--- src/rtl/fetch_controller.sv ---
// Instruction fetch controller: issues one imem request at a time, buffers the
// response for decode, and handles redirects by squashing stale responses.
module fetch_controller #(
    parameter int unsigned          WORDSIZE   = 64,
    parameter logic [WORDSIZE-1:0]  RESET_ADDR = '0,
    parameter logic [WORDSIZE-1:0]  INCR       = WORDSIZE'(4)
) (
    input  logic                clk,
    input  logic                reset,
    input  logic                start,
    output logic                imem_req_valid,
    output logic [WORDSIZE-1:0] imem_req_addr,
    input  logic                imem_req_ready,
    input  logic                imem_resp_valid,
    input  logic [31:0]         imem_resp_data,
    output logic                inst_valid,
    output logic [31:0]         inst_data,
    output logic [WORDSIZE-1:0] inst_pc,
    input  logic                inst_ready,
    input  logic                redirect_valid,
    input  logic [WORDSIZE-1:0] redirect_addr,
    output logic [WORDSIZE-1:0] pc,
    output logic                busy
);

    typedef enum logic [1:0] {
        ST_IDLE = 2'd0,
        ST_REQ  = 2'd1,
        ST_WAIT = 2'd2,
        ST_HOLD = 2'd3
    } state_e;

    state_e              state_q, state_d;
    logic [WORDSIZE-1:0] pc_q, pc_d;
    logic                squash_q, squash_d;
    logic                inst_valid_q, inst_valid_d;
    logic [31:0]         inst_data_q, inst_data_d;
    logic [WORDSIZE-1:0] inst_pc_q, inst_pc_d;
    logic                req_valid_q, req_valid_d;
    logic                busy_q, busy_d;
    logic [WORDSIZE-1:0] redir_tgt;

    // Redirect targets are word aligned.
    assign redir_tgt = redirect_addr & ~WORDSIZE'(3);

    // Next-state and datapath update.
    always_comb begin
        state_d      = state_q;
        pc_d         = pc_q;
        squash_d     = squash_q;
        inst_valid_d = inst_valid_q;
        inst_data_d  = inst_data_q;
        inst_pc_d    = inst_pc_q;

        if (redirect_valid) begin
            pc_d = redir_tgt;
        end

        unique case (state_q)
            ST_IDLE: begin
                if (start) begin
                    state_d = ST_REQ;
                end
            end
            ST_REQ: begin
                if (imem_req_ready) begin
                    state_d  = ST_WAIT;
                    squash_d = redirect_valid;
                end
            end
            ST_WAIT: begin
                if (imem_resp_valid) begin
                    if (squash_q || redirect_valid) begin
                        squash_d = 1'b0;
                        state_d  = ST_REQ;
                    end else begin
                        inst_valid_d = 1'b1;
                        inst_data_d  = imem_resp_data;
                        inst_pc_d    = pc_q;
                        state_d      = ST_HOLD;
                    end
                end else if (redirect_valid) begin
                    squash_d = 1'b1;
                end
            end
            ST_HOLD: begin
                if (redirect_valid) begin
                    inst_valid_d = 1'b0;
                    state_d      = ST_REQ;
                end else if (inst_ready) begin
                    pc_d         = pc_q + INCR;
                    inst_valid_d = 1'b0;
                    state_d      = ST_REQ;
                end
            end
            default: state_d = ST_IDLE;
        endcase

        // Status outputs are registered from the next state.
        req_valid_d = (state_d == ST_REQ);
        busy_d      = (state_d != ST_IDLE);
    end

    always_ff @(posedge clk or posedge reset) begin
        if (reset) begin
            state_q      <= ST_IDLE;
            pc_q         <= RESET_ADDR;
            squash_q     <= 1'b0;
            inst_valid_q <= 1'b0;
            inst_data_q  <= '0;
            inst_pc_q    <= '0;
            req_valid_q  <= 1'b0;
            busy_q       <= 1'b0;
        end else begin
            state_q      <= state_d;
            pc_q         <= pc_d;
            squash_q     <= squash_d;
            inst_valid_q <= inst_valid_d;
            inst_data_q  <= inst_data_d;
            inst_pc_q    <= inst_pc_d;
            req_valid_q  <= req_valid_d;
            busy_q       <= busy_d;
        end
    end

    assign imem_req_valid = req_valid_q;
    assign imem_req_addr  = pc_q;
    assign inst_valid     = inst_valid_q;
    assign inst_data      = inst_data_q;
    assign inst_pc        = inst_pc_q;
    assign pc             = pc_q;
    assign busy           = busy_q;

endmodule

--- config.mk ---
export PLATFORM = asap7
export DESIGN_NAME = fetch_controller
export DESIGN_NICKNAME = d
export VERILOG_FILES = /design/src/rtl/fetch_controller.sv
export SDC_FILE = /design/constraint.sdc
export NUM_CORES = 1
export LEC_CHECK = 0
export BUFFER_PORTS_ARGS = -buffer_cell BUFx2_ASAP7_75t_R
export CAP_MARGIN = 20
export CORE_ASPECT_RATIO = 1.4
export CORE_MARGIN = 1
export CORE_UTILIZATION = 50
export CORNER = TC
export CTS_CLUSTER_DIAMETER = 50
export DETAILED_ROUTE_END_ITERATION = 8
export HOLD_SLACK_MARGIN = 12.0
export PLACE_DENSITY = 0.79
export SLEW_MARGIN = 20
export SYNTH_ARGS = -nofsm -noshare
export SYNTH_HDL_FRONTEND = slang
export SYNTH_SLANG_ARGS = --single-unit
--- constraint.sdc ---
# times in ps, capacitances in fF
create_clock -name clk -period 630 [get_ports clk]
set_input_delay 31.5 -clock clk [delete_from_list [all_inputs] [get_ports clk]]
set_output_delay 31.5 -clock clk [all_outputs]
set_load 3 [all_outputs]
==> Yosys cells after proc, flatten, opt, wreduce, memory -nomap -nowiden <==
Index checks and enable logic that the tools add are counted.
{ "classes": {"n_addsub": 1, "eq_ne": 10, "muxes": 21, "bitwise_logic": 1, "reduce_logical": 8} }
{ "op_table": {"columns": ["cell", "count"], "rows": [
  ["$mux 64", 4],
  ["$add 64x3->64 const B", 1],
  ["$mux 2", 6],
  ["$ne 3x3->1 const B", 3],
  ["$mux 1", 8],
  ["$pmux 2 s4", 1],
  ["$reduce_and 4->1", 2],
  ["$ne 2x2->1 const B", 3],
  ["$reduce_bool 2->1", 3],
  ["$eq 2x1->1 const B", 2],
  ["$eq 2x2->1 const B", 2],
  ["$pmux 1 s2", 2],
  ["$reduce_and 3->1", 1],
  ["$logic_not 2->1", 1],
  ["$logic_or 1x1->1", 1],
  ["$not 1->1", 1]
]} }
{ "totals": {"regBits": 166, "inputBits": 103, "out_inout_bits": 227, "word_cells": 49} }

==> Depth between registers and ports, before layout <==
Gate-level depths: netlist of the first run.
{ "logic_depth": {"depth_word": 5, "depth_mapped": 8, "ltp_nobuf": 6} }

==> Least setup slack after synthesis of the first run <==
OpenSTA, ideal clock, no wires.
{ "synth_timing": {"path_type": "register to register", "start": "register pc_q[25] (netlist: imem_req_addr[25])", "end": "register pc_q[59] (netlist: imem_req_addr[59])", "setup_time_ps": 8.5, "arrival_time_ps": 354.9, "required_time_ps": 621.5, "slack_ps": 266.6, "stages_incl_launch_ff": 8, "path_buffers": 1, "period_less_slack_ps": 363.4, "path_cell_list": "DFFASRHQNx1 OR4x1 OR5x1 OR4x1 BUFx3 OR2x2 OR5x1 OA211x2"} }
{ "synth_between": {"elab_chain_cells": 4} }
{ "synth_rtl": {"columns": ["item", "line_no", "source"], "rows": [
  ["start: declaration", "34", "logic [WORDSIZE-1:0] pc_q, pc_d;"],
  ["start signal: assignment", "116", "pc_q <= pc_d;"],
  ["$add 64x3->64", "91", "pc_d = pc_q + INCR;"],
  ["$mux 64", "90", "end else if (inst_ready) begin"],
  ["$mux 64", "87", "if (redirect_valid) begin"],
  ["$mux 64", "59", "unique case (state_q)"],
  ["via pc_d[59]", "34", null]
]} }
The timed path passes the listed nets, and every way through them passes these cells.
A chain may end at the register's enable or synchronous reset.

==> Final worst setup path of the first run <==
{ "layout_timing": {"start": "register pc_q[4] (netlist: imem_req_addr[4])", "end": "register pc_q[59] (netlist: imem_req_addr[59])"} }
Same word-level chain as after synthesis.

==> impl_results.html, run 1 <==
<table>
<tr><th>Metric</th><th>Value</th></tr>
<tr><th colspan="2">Setup path</th></tr>
<tr><td>Number of cells on the critical path</td><td>7</td></tr>
<tr><td>End of the worst register-to-register path</td><td>imem_req_addr[59]</td></tr>
<tr><td>Gate family responsible for the most delay along the worst path</td><td>simple AND/OR/NAND/NOR gates</td></tr>
<tr><td>Setup crit start kind</td><td>flip-flop</td></tr>
<tr><td>Setup slack on the worst flop-to-flop path</td><td>173 ps</td></tr>
<tr><td>Arrival time of the worst setup path</td><td>534 ps</td></tr>
<tr><td>Reg-to-reg startpoint</td><td>imem_req_addr[4]</td></tr>
<tr><td>Data required time of the critical path</td><td>707 ps</td></tr>
<tr><td>Ordered cell list for the critical path</td><td>OR5x1, OR3x1, OR4x1, OR2x2, OR5x1, OA211x2, BUFx2</td></tr>
<tr><td>Most common cell type on the critical path</td><td>OR5x1_ASAP7_75t_R</td></tr>
<tr><td>CP peak stage delay</td><td>94 ps</td></tr>
<tr><td>Master of the slowest instance on the critical path</td><td>OR4x1_ASAP7_75t_R</td></tr>
<tr><td>CP max FO</td><td>20</td></tr>
<tr><td>Crit path buffers/inverters</td><td>1</td></tr>
<tr><td>Kind of end point of the critical path</td><td>flip-flop</td></tr>
<tr><td>R2R cell count</td><td>7</td></tr>
<tr><td>Kind of critical path</td><td>reg -&gt; reg</td></tr>
<tr><th colspan="2">Layout</th></tr>
<tr><td>Utilization after layout</td><td>71.9%</td></tr>
<tr><td>Area growth, synth to finish</td><td>41.1%</td></tr>
<tr><td>Final #Nets</td><td>1759</td></tr>
<tr><td>Multi-input combinational cell area</td><td>51.8 um2</td></tr>
<tr><td>Share of cells above drive strength 1</td><td>51.6%</td></tr>
<tr><td>Sequential cell area</td><td>62.9 um2</td></tr>
<tr><td>Number of antenna diodes</td><td>0</td></tr>
<tr><td>Number of inserted filler cells in the final layout</td><td>1202</td></tr>
<tr><th colspan="2">Clock network</th></tr>
<tr><td>Postcts setup bufs</td><td>0</td></tr>
<tr><td>Root Buffer</td><td>BUFx4_ASAP7_75t_R</td></tr>
<tr><td>Max clock buf depth</td><td>2</td></tr>
<tr><td>Clock Latency Late Sink</td><td>86 ps</td></tr>
<tr><td># H-tree levels</td><td>4</td></tr>
<tr><td>Number of buffers added by the clock tree synthesis step</td><td>17</td></tr>
<tr><td>TritonCTS clock tree</td><td>built</td></tr>
<tr><td>Count of cells resized by post-cts repair</td><td>0</td></tr>
<tr><td>Num Clock Sinks</td><td>166</td></tr>
<tr><td>Clock edge transition at the registers on the reported setup and hold paths</td><td>18 ps</td></tr>
<tr><th colspan="2">Die</th></tr>
<tr><td>Placement row count</td><td>70</td></tr>
<tr><td>Full die area</td><td>332 um2</td></tr>
<tr><td>Starting density of the core</td><td>50.9%</td></tr>
<tr><td>Count of pins on the block boundary</td><td>330</td></tr>
<tr><td>Core area</td><td>257 um2</td></tr>
<tr><td>Die width</td><td>15.7 um</td></tr>
<tr><td>Die Height</td><td>21.2 um</td></tr>
<tr><th colspan="2">Job</th></tr>
<tr><td>Total of max-cap violations</td><td>0</td></tr>
<tr><th colspan="2">Placed design</th></tr>
<tr><td>HPWL Detailed</td><td>2370 um</td></tr>
<tr><td>Count of input and output buffers</td><td>327</td></tr>
<tr><td>GPL Wtd Cong</td><td>0.551</td></tr>
<tr><th colspan="2">STA</th></tr>
<tr><td>Setup_tns</td><td>0 ps</td></tr>
<tr><td>Clock skew after layout</td><td>6.29 ps</td></tr>
<tr><td>Normalized max-slew margin</td><td>22.8%</td></tr>
<tr><td>Total count of max-transition violations in the final report</td><td>0</td></tr>
<tr><td>Final hold viol count</td><td>0</td></tr>
<tr><td>Transition time at the pin with the least slew margin</td><td>247 ps</td></tr>
<tr><td>Maximum achievable frequency</td><td>2.19 GHz</td></tr>
<tr><td>Portion of the clock cycle consumed by the worst path in the final layout</td><td>72.5%</td></tr>
<tr><td>Final-report setup violation count</td><td>0</td></tr>
<tr><td>Setup repair after global routing missed its margin</td><td>false</td></tr>
<tr><td>Minimum period implied by the final worst setup slack</td><td>457 ps</td></tr>
<tr><th colspan="2">Synthesis</th></tr>
<tr><td>Unique masters post-synth</td><td>29</td></tr>
<tr><td>Post-synth top flop</td><td>DFFASRHQNx1_ASAP7_75t_R</td></tr>
<tr><td>Number of warning messages in the yosys log</td><td>1</td></tr>
<tr><td>Post-synthesis register bit count</td><td>166</td></tr>
<tr><td>Async set or reset register ratio after synthesis</td><td>100%</td></tr>
<tr><td>Gate count after technology mapping</td><td>972</td></tr>
<tr><td>Average cell area after synthesis</td><td>0.135 um2</td></tr>
<tr><td>Cell area after synthesis</td><td>131 um2</td></tr>
<tr><td>Share of synthesized area occupied by flip-flops and latches</td><td>48.0%</td></tr>
<tr><th colspan="2">Hold path</th></tr>
<tr><td>Launch point of the worst hold path</td><td>redirect_addr[45]</td></tr>
<tr><td>Path category of the worst min-delay check</td><td>in -&gt; reg</td></tr>
<tr><td>Hold path depth</td><td>5</td></tr>
<tr><td>Hold endpoint</td><td>imem_req_addr[45]</td></tr>
<tr><th colspan="2">Route</th></tr>
<tr><td>DR top layer</td><td>M5</td></tr>
<tr><td>WL M4</td><td>416 um</td></tr>
<tr><td>Per-cell via count in the routed design</td><td>6.50</td></tr>
<tr><td>Vias post-DR</td><td>11700</td></tr>
<tr><td>Remaining antenna violation count</td><td>0</td></tr>
<tr><td>Pre-antenna DRT Iters</td><td>4</td></tr>
<tr><td>WL final</td><td>3610 um</td></tr>
<tr><td>Initial DRC count</td><td>215</td></tr>
<tr><td>M3 wire len</td><td>1940 um</td></tr>
<tr><td>Total DRC errors in the routed layout</td><td>0</td></tr>
<tr><td>Total routed wire length on the M2 layer</td><td>1070 um</td></tr>
<tr><td>Routed wire length per instance</td><td>2.00 um</td></tr>
<tr><th colspan="2">Global routing</th></tr>
<tr><td>Maximum number of pins on one net before global-route repair</td><td>97</td></tr>
<tr><td>Total gr overflow</td><td>0</td></tr>
<tr><td>Via count of the first global-routing pass</td><td>11200</td></tr>
<tr><td>Global-route wire length before repair</td><td>5630 um</td></tr>
<tr><td>Global-route usage over all layers</td><td>13.0%</td></tr>
<tr><th colspan="2">Power</th></tr>
<tr><td>P_leak</td><td>128 nW</td></tr>
<tr><td>Worst voltage drop across the vdd grid</td><td>2.50 mV</td></tr>
<tr><td>Power density over the cells</td><td>8430 nW/um2</td></tr>
<tr><th colspan="2">Outcome</th></tr>
<tr><td>Outcome</td><td>finished clean</td></tr>
</table>
==> what timing repair did <==
| item | 4_1_cts | 5_1_grt |
|---|---|---|
| endpoints found under the hold margin | 191 | 17 |
| hold buffers | 264 | 17 |
| endpoints found under the setup margin | 0 | 0 |
==> cell usage in the layout (no fill, tap or decap), types with 3 or more instances in the layout <==
cell type / instances
OA21x2_ASAP7_75t_R: 106
TIEHIx1_ASAP7_75t_R: 166
AO21x1_ASAP7_75t_R: 149
OA211x2_ASAP7_75t_R: 4
OR5x1_ASAP7_75t_R: 21
OAI21x1_ASAP7_75t_R: 12
NOR2x1_ASAP7_75t_R: 16
NAND2x1_ASAP7_75t_R: 6
BUFx8_ASAP7_75t_R: 3
OR3x1_ASAP7_75t_R: 43
DFFASRHQNx1_ASAP7_75t_R: 166
OR2x2_ASAP7_75t_R: 16
AND2x2_ASAP7_75t_R: 43
BUFx10_ASAP7_75t_R: 21
XNOR2x2_ASAP7_75t_R: 40
OR4x1_ASAP7_75t_R: 29
AO221x1_ASAP7_75t_R: 5
INVx1_ASAP7_75t_R: 173
AND3x1_ASAP7_75t_R: 11
BUFx2_ASAP7_75t_R: 609
BUFx3_ASAP7_75t_R: 6
==> worst max path at each step <==
| stage | slack (ps) | from | end |
|---|---|---|---|
| after detailed placement | 205 | imem_req_addr[4] | imem_req_addr[63] |
| after CTS | 182 | imem_req_addr[4] | imem_req_addr[59] |
| after global placement | 207 | imem_req_addr[4] | imem_req_addr[63] |
| after global routing | 168 | imem_req_addr[4] | imem_req_addr[59] |
| final | 173 | imem_req_addr[4] | imem_req_addr[59] |
| after floorplan | 147 | reset | busy |
==> final cells by class <==
class	count	share of cell area, %
clock buffers	26	2.70
inverters	175	4.17
well taps	140	2.21
tie cells	166	3.93
repair buffers	618	24.8
multi-input cells	512	28.0
flip-flops and latches	166	34.0
clock inverters	4	0.189
==> synth_stat cells, drive strengths merged (2+ instances only) <==
cell / count / area (um2)
INV: 175 / 7.65
DFFASRHQN: 166 / 62.9
AO21: 149 / 13.0
BUF: 118 / 8.62
OA21: 106 / 10.8
AND2: 43 / 3.76
OR3: 43 / 3.76
XNOR2: 41 / 6.59
OR4: 29 / 2.96
OR5: 21 / 2.45
NOR2: 16 / 1.40
OR2: 16 / 1.40
OAI21: 12 / 1.40
AND3: 11 / 0.962
NAND2: 6 / 0.525
AO221: 5 / 0.729
OA211: 4 / 0.467
AO22: 2 / 0.262
==> worst reg2reg max path: cells and delay by family, from the launching register on <==
family	cells	stage delay [ps]
AOI/OAI and AO/OA	1	38
buffers and inverters	1	20
DFF	1	75
and+or+nand+nor	5	315
==> flip-flops by register name, summed over array words and instances (netlist names) <==
signal / count
inst_pc: 64
imem_req_addr: 64
busy: 1
state_q: 2
inst_valid: 1
imem_req_valid: 1
inst_data: 32
squash_q: 1
==> through the flow <==
step / std cells / cell area (um2) / worst slack [ps] / hold slack [ps] / power [W]
floorplan: 1137 / 138 / 147 / 38.6 / 0.00103
global placement: 1494 / 158 / 207 / 55.5 / 0.00119
detailed placement: 1496 / 159 / 205 / 55.4 / 0.00121
CTS: 1790 / 184 / 182 / 12.0 / 0.00155
global route: 1807 / 185 / 168 / 11.9 / 0.00161
finish: 1807 / 185 / 173 / 15.8 / 0.00156
==> layer usage <==
metal / up-vias / global-route usage [%]
M7: - / 0
M6: 0 / 0
M5: 0 / 4.53
M4: 211 / 3.77
M3: 947 / 28.9
M2: 6267 / 26.0
M1: 4318 / -
==> kinds of logic after synthesis <==
group	after synthesis	synth area share, %
buf+inv	293	12.4
compound gates	283	21.0
simple gates	188	13.5
flops	166	48.0
xor+xnor	41	5.03
other cells	1	0.0334
==> report_power, final <==
| group | internal, W | switching [W] | leakage (nW) | total (W) |
|---|---|---|---|---|
| registers | 0.000452 | 0.0000525 | 29.3 | 0.000504 |
| clock network | 0.000164 | 0.000117 | 7.76 | 0.000281 |
| logic | 0.000383 | 0.000389 | 90.7 | 0.000773 |
Power figures use the tool's default switching activity.
==> inputs of run 2 (changes only) <==
- CORE_UTILIZATION: 50 -> 48
- clock period: 630 -> 410 ps (I/O delays scaled with it)
==> impl_results.html, run 2 (same netlist as run 1, synthesis figures left out) <==
<table>
<tr><th>Metric</th><th>Value</th></tr>
<tr><th colspan="2">Die</th></tr>
<tr><td>Placement row count</td><td>72</td></tr>
<tr><td>Full die area</td><td>344 um2</td></tr>
<tr><td>Die Height</td><td>21.5 um</td></tr>
<tr><td>Starting density of the core</td><td>48.4%</td></tr>
<tr><td>Core area</td><td>271 um2</td></tr>
<tr><td>Count of pins on the block boundary</td><td>330</td></tr>
<tr><td>Die width</td><td>16.0 um</td></tr>
<tr><th colspan="2">Clock network</th></tr>
<tr><td>Root Buffer</td><td>BUFx4_ASAP7_75t_R</td></tr>
<tr><td>Max clock buf depth</td><td>2</td></tr>
<tr><td>Clock Latency Late Sink</td><td>86 ps</td></tr>
<tr><td>Clock edge transition at the registers on the reported setup and hold paths</td><td>16 ps</td></tr>
<tr><td>Number of buffers added by the clock tree synthesis step</td><td>17</td></tr>
<tr><td>Num Clock Sinks</td><td>166</td></tr>
<tr><td># H-tree levels</td><td>4</td></tr>
<tr><td>TritonCTS clock tree</td><td>built</td></tr>
<tr><th colspan="2">STA</th></tr>
<tr><td>Setup repair after global routing missed its margin</td><td>false</td></tr>
<tr><td>Final-report setup violation count</td><td>0</td></tr>
<tr><td>Setup_tns</td><td>0 ps</td></tr>
<tr><td>Worst setup margin</td><td>5.08 ps</td></tr>
<tr><td>Clock skew after layout</td><td>5.04 ps</td></tr>
<tr><td>Transition time at the pin with the least slew margin</td><td>325 ps</td></tr>
<tr><td>Maximum achievable frequency</td><td>2.47 GHz</td></tr>
<tr><td>Final hold viol count</td><td>0</td></tr>
<tr><td>Portion of the clock cycle consumed by the worst path in the final layout</td><td>98.8%</td></tr>
<tr><td>Minimum period implied by the final worst setup slack</td><td>405 ps</td></tr>
<tr><td>Total count of max-transition violations in the final report</td><td>16</td></tr>
<tr><td>Normalized max-slew margin</td><td>-1.54%</td></tr>
<tr><th colspan="2">Setup path</th></tr>
<tr><td>Data required time of the critical path</td><td>488 ps</td></tr>
<tr><td>Kind of critical path</td><td>reg -&gt; reg</td></tr>
<tr><td>CP max FO</td><td>20</td></tr>
<tr><td>Setup crit start kind</td><td>flip-flop</td></tr>
<tr><td>Arrival time of the worst setup path</td><td>483 ps</td></tr>
<tr><td>Kind of end point of the critical path</td><td>flip-flop</td></tr>
<tr><th colspan="2">Layout</th></tr>
<tr><td>Area growth, synth to finish</td><td>45.7%</td></tr>
<tr><td>Number of antenna diodes</td><td>0</td></tr>
<tr><td>Leading cell type in the layout, fill and taps excluded</td><td>BUFx2_ASAP7_75t_R</td></tr>
<tr><td>Top library cells by usage in the layout, fill and taps aside</td><td>BUFx2_ASAP7_75t_R (681), INVx1_ASAP7_75t_R (173), DFFASRHQNx1_ASAP7_75t_R (166), TIEHIx1_ASAP7_75t_R (166), AO21x1_ASAP7_75t_R (149)</td></tr>
<tr><td>Final instance area</td><td>191 um2</td></tr>
<tr><td>Number of inserted filler cells in the final layout</td><td>1293</td></tr>
<tr><td>Share of cells above drive strength 1</td><td>53.9%</td></tr>
<tr><td>Final #Nets</td><td>1840</td></tr>
<tr><th colspan="2">Placed design</th></tr>
<tr><td>GPL Wtd Cong</td><td>0.551</td></tr>
<tr><td>Instance area at placement</td><td>160 um2</td></tr>
<tr><td>HPWL Detailed</td><td>2460 um</td></tr>
<tr><td>Count of input and output buffers</td><td>327</td></tr>
<tr><td>Post-Place Setup Slack</td><td>28.4 ps</td></tr>
<tr><th colspan="2">Outcome</th></tr>
<tr><td>Outcome</td><td>complete, but fails checks</td></tr>
<tr><td>Violations in the final reports</td><td>slew limit</td></tr>
<tr><th colspan="2">Route</th></tr>
<tr><td>Total DRC errors in the routed layout</td><td>0</td></tr>
<tr><td>Remaining antenna violation count</td><td>0</td></tr>
<tr><td>Routed wire length per instance</td><td>2.05 um</td></tr>
<tr><td>Initial DRC count</td><td>180</td></tr>
<tr><td>WL final</td><td>3870 um</td></tr>
<tr><td>Per-cell via count in the routed design</td><td>6.47</td></tr>
<tr><td>Vias post-DR</td><td>12200</td></tr>
<tr><td>Pre-antenna DRT Iters</td><td>4</td></tr>
<tr><th colspan="2">Global routing</th></tr>
<tr><td>Via count of the first global-routing pass</td><td>11500</td></tr>
<tr><td>Global-route wire length before repair</td><td>5770 um</td></tr>
<tr><td>Global-route usage over all layers</td><td>13.0%</td></tr>
<tr><td>Maximum number of pins on one net before global-route repair</td><td>97</td></tr>
<tr><td>Total gr overflow</td><td>0</td></tr>
<tr><th colspan="2">Power</th></tr>
<tr><td>P_leak</td><td>134 nW</td></tr>
<tr><td>Worst voltage drop across the vdd grid</td><td>3.95 mV</td></tr>
<tr><td>Power density over the cells</td><td>12700 nW/um2</td></tr>
<tr><th colspan="2">Hold path</th></tr>
<tr><td>Path category of the worst min-delay check</td><td>in -&gt; async</td></tr>
<tr><th colspan="2">Job</th></tr>
<tr><td>Total of max-cap violations</td><td>0</td></tr>
</table>
## run 2: cell count changes in the layout (fill, tap and decap cells not counted), moves of 2 or more
cell,change
BUFx3_ASAP7_75t_R,+7
BUFx6f_ASAP7_75t_R,+4
BUFx16f_ASAP7_75t_R,-2
BUFx2_ASAP7_75t_R,+72
## run 2: per-stage QoR
stage | total power (W) | utilization, % | hold WS [ps] | instances
floorplan | 0.00158 | - | 27.6 | 1137
global placement | 0.00184 | 58.9 | 44.2 | 1507
detailed placement | 0.00185 | 58.9 | 44.4 | 1507
CTS | 0.00240 | 69.2 | 3.48 | 1846
global route | 0.00250 | 70.5 | 7.56 | 1893
finish | 0.00243 | 70.5 | 10.4 | 1893
## run 2: critical path, stage by stage, from the launching register on
cell	delay, ps
DFFASRHQNx1_ASAP7_75t_R	72
OR5x1_ASAP7_75t_R	60
OR3x2_ASAP7_75t_R	54
OR4x1_ASAP7_75t_R	44
BUFx6f_ASAP7_75t_R	27
OR2x2_ASAP7_75t_R	29
OR5x1_ASAP7_75t_R	47
OA211x2_ASAP7_75t_R	39
BUFx2_ASAP7_75t_R	19
## run 2: final cells by class
class | count | area [um2] | area share, %
inverters | 175 | 7.71 | 4.04
clock buffers | 27 | 5.16 | 2.70
tie cells | 166 | 7.26 | 3.80
clock inverters | 4 | 0.321 | 0.168
multi-input cells | 512 | 51.8 | 27.1
repair buffers | 699 | 51.6 | 27.0
well taps | 144 | 4.20 | 2.20
flip-flops and latches | 166 | 62.9 | 33.0
## run 2: timing repair
item                                   4_1_cts  5_1_grt
hold buffers                               308       45
setup buffers                                0        2
resized for setup                            0        1
setup endpoints to repair                    0        3
endpoints found under the hold margin      176       45
## run 2: worst paths after layout
kind	startpoint	to	slack, ps	depth (start not counted)
max in group asynchronous	reset	inst_data[26]	274	6
worst max register to register	imem_req_addr[2]	imem_req_addr[59]	5	8
worst max-delay path	imem_req_addr[2]	imem_req_addr[59]	5	8
min in group clk	redirect_addr[47]	imem_req_addr[47]	19	5
worst min-delay path	reset	imem_req_addr[48]	10	5
worst min register to register	imem_req_addr[0]	imem_req_addr[0]	59	1
## run 2: layer usage
layer	vias up	wire length (um)	track usage, %
M7	-	0	0
M6	0	0	0
M5	0	183	4.53
M4	211	449	4.13
M3	1021	2110	29.6
M2	6536	1130	25.0
M1	4481	-	-
## run 2: power by group
group	total, W	internal (W)	leakage, nW	switching, W
Sequential	0.000770	0.000694	29.3	0.0000758
Clock	0.000441	0.000260	7.95	0.000181
Combinational	0.00122	0.000596	96.7	0.000619
Total	0.00243	0.00155	134	0.000876
==> inputs of run 3 (changes only) <==
- CELL_PAD_IN_SITES_DETAIL_PLACEMENT: unset -> 1
- CELL_PAD_IN_SITES_GLOBAL_PLACEMENT: unset -> 1
- CORE_UTILIZATION: 48 -> 37
- PLACE_DENSITY: 0.79 -> unset
- PLACE_DENSITY_LB_ADDON: unset -> 0.1
- SLEW_MARGIN: 20 -> unset
==> impl_results.html, run 3 (same netlist as run 1, synthesis figures left out) <==
<table>
<tr><th>Metric</th><th>Value</th></tr>
<tr><th colspan="2">STA</th></tr>
<tr><td>Setup repair after global routing missed its margin</td><td>false</td></tr>
<tr><td>Maximum achievable frequency</td><td>2.50 GHz</td></tr>
<tr><td>Transition time at the pin with the least slew margin</td><td>184 ps</td></tr>
<tr><td>Total count of max-transition violations in the final report</td><td>0</td></tr>
<tr><td>Final hold viol count</td><td>0</td></tr>
<tr><td>Portion of the clock cycle consumed by the worst path in the final layout</td><td>97.6%</td></tr>
<tr><td>Normalized max-slew margin</td><td>42.5%</td></tr>
<tr><td>Clock skew after layout</td><td>7.67 ps</td></tr>
<tr><td>Final-report setup violation count</td><td>0</td></tr>
<tr><td>Setup_tns</td><td>0 ps</td></tr>
<tr><td>Minimum period implied by the final worst setup slack</td><td>400 ps</td></tr>
<tr><th colspan="2">Setup path</th></tr>
<tr><td>End of the worst register-to-register path</td><td>imem_req_addr[59]</td></tr>
<tr><td>R2R cell count</td><td>7</td></tr>
<tr><td>Kind of end point of the critical path</td><td>flip-flop</td></tr>
<tr><td>Arrival time of the worst setup path</td><td>471 ps</td></tr>
<tr><td>Kind of critical path</td><td>reg -&gt; reg</td></tr>
<tr><td>CP max FO</td><td>20</td></tr>
<tr><td>Source of the critical timing path</td><td>imem_req_addr[2]</td></tr>
<tr><td>Last element of the critical path</td><td>imem_req_addr[59]</td></tr>
<tr><td>Setup slack on the worst flop-to-flop path</td><td>10 ps</td></tr>
<tr><td>Reg-to-reg startpoint</td><td>imem_req_addr[2]</td></tr>
<tr><td>Setup crit start kind</td><td>flip-flop</td></tr>
<tr><td>Data required time of the critical path</td><td>481 ps</td></tr>
<tr><th colspan="2">Placed design</th></tr>
<tr><td>Count of input and output buffers</td><td>327</td></tr>
<tr><td>GPL Wtd Cong</td><td>0.544</td></tr>
<tr><td>Instance area at placement</td><td>161 um2</td></tr>
<tr><td>HPWL Detailed</td><td>2740 um</td></tr>
<tr><th colspan="2">Layout</th></tr>
<tr><td>Number of antenna diodes</td><td>0</td></tr>
<tr><td>Leading cell type in the layout, fill and taps excluded</td><td>BUFx2_ASAP7_75t_R</td></tr>
<tr><td>Number of inserted filler cells in the final layout</td><td>2765</td></tr>
<tr><td>Share of cells above drive strength 1</td><td>53.0%</td></tr>
<tr><td>Top library cells by usage in the layout, fill and taps aside</td><td>BUFx2_ASAP7_75t_R (641), INVx1_ASAP7_75t_R (173), DFFASRHQNx1_ASAP7_75t_R (166), TIEHIx1_ASAP7_75t_R (166), AO21x1_ASAP7_75t_R (149)</td></tr>
<tr><td>Final instance area</td><td>191 um2</td></tr>
<tr><td>Area growth, synth to finish</td><td>45.9%</td></tr>
<tr><td>Final #Nets</td><td>1807</td></tr>
<tr><th colspan="2">Route</th></tr>
<tr><td>Vias post-DR</td><td>12000</td></tr>
<tr><td>Total DRC errors in the routed layout</td><td>0</td></tr>
<tr><td>WL final</td><td>4150 um</td></tr>
<tr><td>Routed wire length per instance</td><td>2.20 um</td></tr>
<tr><td>Initial DRC count</td><td>153</td></tr>
<tr><td>Remaining antenna violation count</td><td>0</td></tr>
<tr><td>Per-cell via count in the routed design</td><td>6.36</td></tr>
<tr><td>Pre-antenna DRT Iters</td><td>4</td></tr>
<tr><th colspan="2">Clock network</th></tr>
<tr><td>Max clock buf depth</td><td>2</td></tr>
<tr><td>Root Buffer</td><td>BUFx8_ASAP7_75t_R</td></tr>
<tr><td>CTS hold repair buffers</td><td>314</td></tr>
<tr><td>Clock edge transition at the registers on the reported setup and hold paths</td><td>14 ps</td></tr>
<tr><td>TritonCTS clock tree</td><td>built</td></tr>
<tr><td>Clock Latency Late Sink</td><td>81 ps</td></tr>
<tr><td># H-tree levels</td><td>4</td></tr>
<tr><td>Number of buffers added by the clock tree synthesis step</td><td>17</td></tr>
<tr><td>Postcts setup bufs</td><td>0</td></tr>
<tr><td>Num Clock Sinks</td><td>166</td></tr>
<tr><th colspan="2">Global routing</th></tr>
<tr><td>Via count of the first global-routing pass</td><td>11700</td></tr>
<tr><td>Maximum number of pins on one net before global-route repair</td><td>74</td></tr>
<tr><td>Total gr overflow</td><td>0</td></tr>
<tr><td>Global-route usage over all layers</td><td>11.5%</td></tr>
<tr><td>Global-route wire length before repair</td><td>6350 um</td></tr>
<tr><th colspan="2">Power</th></tr>
<tr><td>Power density over the cells</td><td>13200 nW/um2</td></tr>
<tr><td>P_leak</td><td>135 nW</td></tr>
<tr><td>Worst voltage drop across the vdd grid</td><td>7.24 mV</td></tr>
<tr><th colspan="2">Die</th></tr>
<tr><td>Starting density of the core</td><td>37.3%</td></tr>
<tr><td>Die Height</td><td>24.3 um</td></tr>
<tr><td>Full die area</td><td>434 um2</td></tr>
<tr><td>Count of pins on the block boundary</td><td>330</td></tr>
<tr><td>Die width</td><td>17.9 um</td></tr>
<tr><td>Core area</td><td>351 um2</td></tr>
<tr><td>Placement row count</td><td>82</td></tr>
<tr><th colspan="2">Job</th></tr>
<tr><td>Total of max-cap violations</td><td>0</td></tr>
<tr><th colspan="2">Outcome</th></tr>
<tr><td>Outcome</td><td>finished clean</td></tr>
<tr><th colspan="2">Hold path</th></tr>
<tr><td>Path category of the worst min-delay check</td><td>in -&gt; reg</td></tr>
<tr><td>Hold path depth</td><td>6</td></tr>
</table>
[run 3: metal layers]
layer	share of wire (%)	GRT usage [%]	wire (um)	vias up
M7	0	0	0	-
M6	0	0	0	0
M5	3.6	2.89	149	0
M4	9.0	3.90	373	153
M3	52	25.0	2140	728
M2	36	24.0	1480	6659
M1	-	-	-	4416
[run 3: critical path: stages (launching register included)]
cell and delay [ps]:
DFFASRHQNx1_ASAP7_75t_R 71, OR5x1_ASAP7_75t_R 59, OR3x1_ASAP7_75t_R 57, OR4x1_ASAP7_75t_R 45, BUFx3_ASAP7_75t_R 36, OR2x2_ASAP7_75t_R 33, OR5x1_ASAP7_75t_R 46, OA211x2_ASAP7_75t_R 38
[run 3: worst min-delay path by stage]
stage / to / startpoint / slack, ps
2_1_floorplan: imem_req_addr[11] / redirect_addr[11] / 28
3_3_place_gp: inst_data[17] / reset / 44
3_5_place_dp: imem_req_addr[25] / redirect_addr[25] / 44
4_1_cts: inst_data[0] / imem_resp_data[0] / 11
5_1_grt: inst_data[27] / imem_resp_data[27] / 12
6_report: state_q[0] / start / 15
[run 3: per-stage QoR]
step | utilization [%] | hold slack (ps) | cells | worst slack [ps] | total power (W)
detailed placement | 45.8 | 44.5 | 1535 | 19.0 | 0.00187
floorplan | - | 27.6 | 1137 | 46.6 | 0.00158
global placement | 45.8 | 43.7 | 1535 | 19.9 | 0.00186
finish | 54.4 | 15.2 | 1881 | 10.0 | 0.00252
global route | 54.4 | 12.1 | 1881 | 1.77 | 0.00260
CTS | 54.4 | 11.2 | 1881 | 13.9 | 0.00252
[run 3: where the power goes]
part,leakage (nW),internal (W),switching [W]
logic,95.0,0.000596,0.000613
registers,29.3,0.000696,0.0000733
clock network,10.4,0.000313,0.000224
total,135,0.00161,0.000910
[run 3: area by class of cell]
class	instances	area (um2)	area share, %
multi-input cells	512	51.8	27.1
clock inverters	12	1.53	0.801
clock buffers	20	5.79	3.03
well taps	164	4.78	2.50
inverters	175	7.73	4.04
repair buffers	666	49.4	25.8
tie cells	166	7.26	3.80
flip-flops and latches	166	62.9	32.9
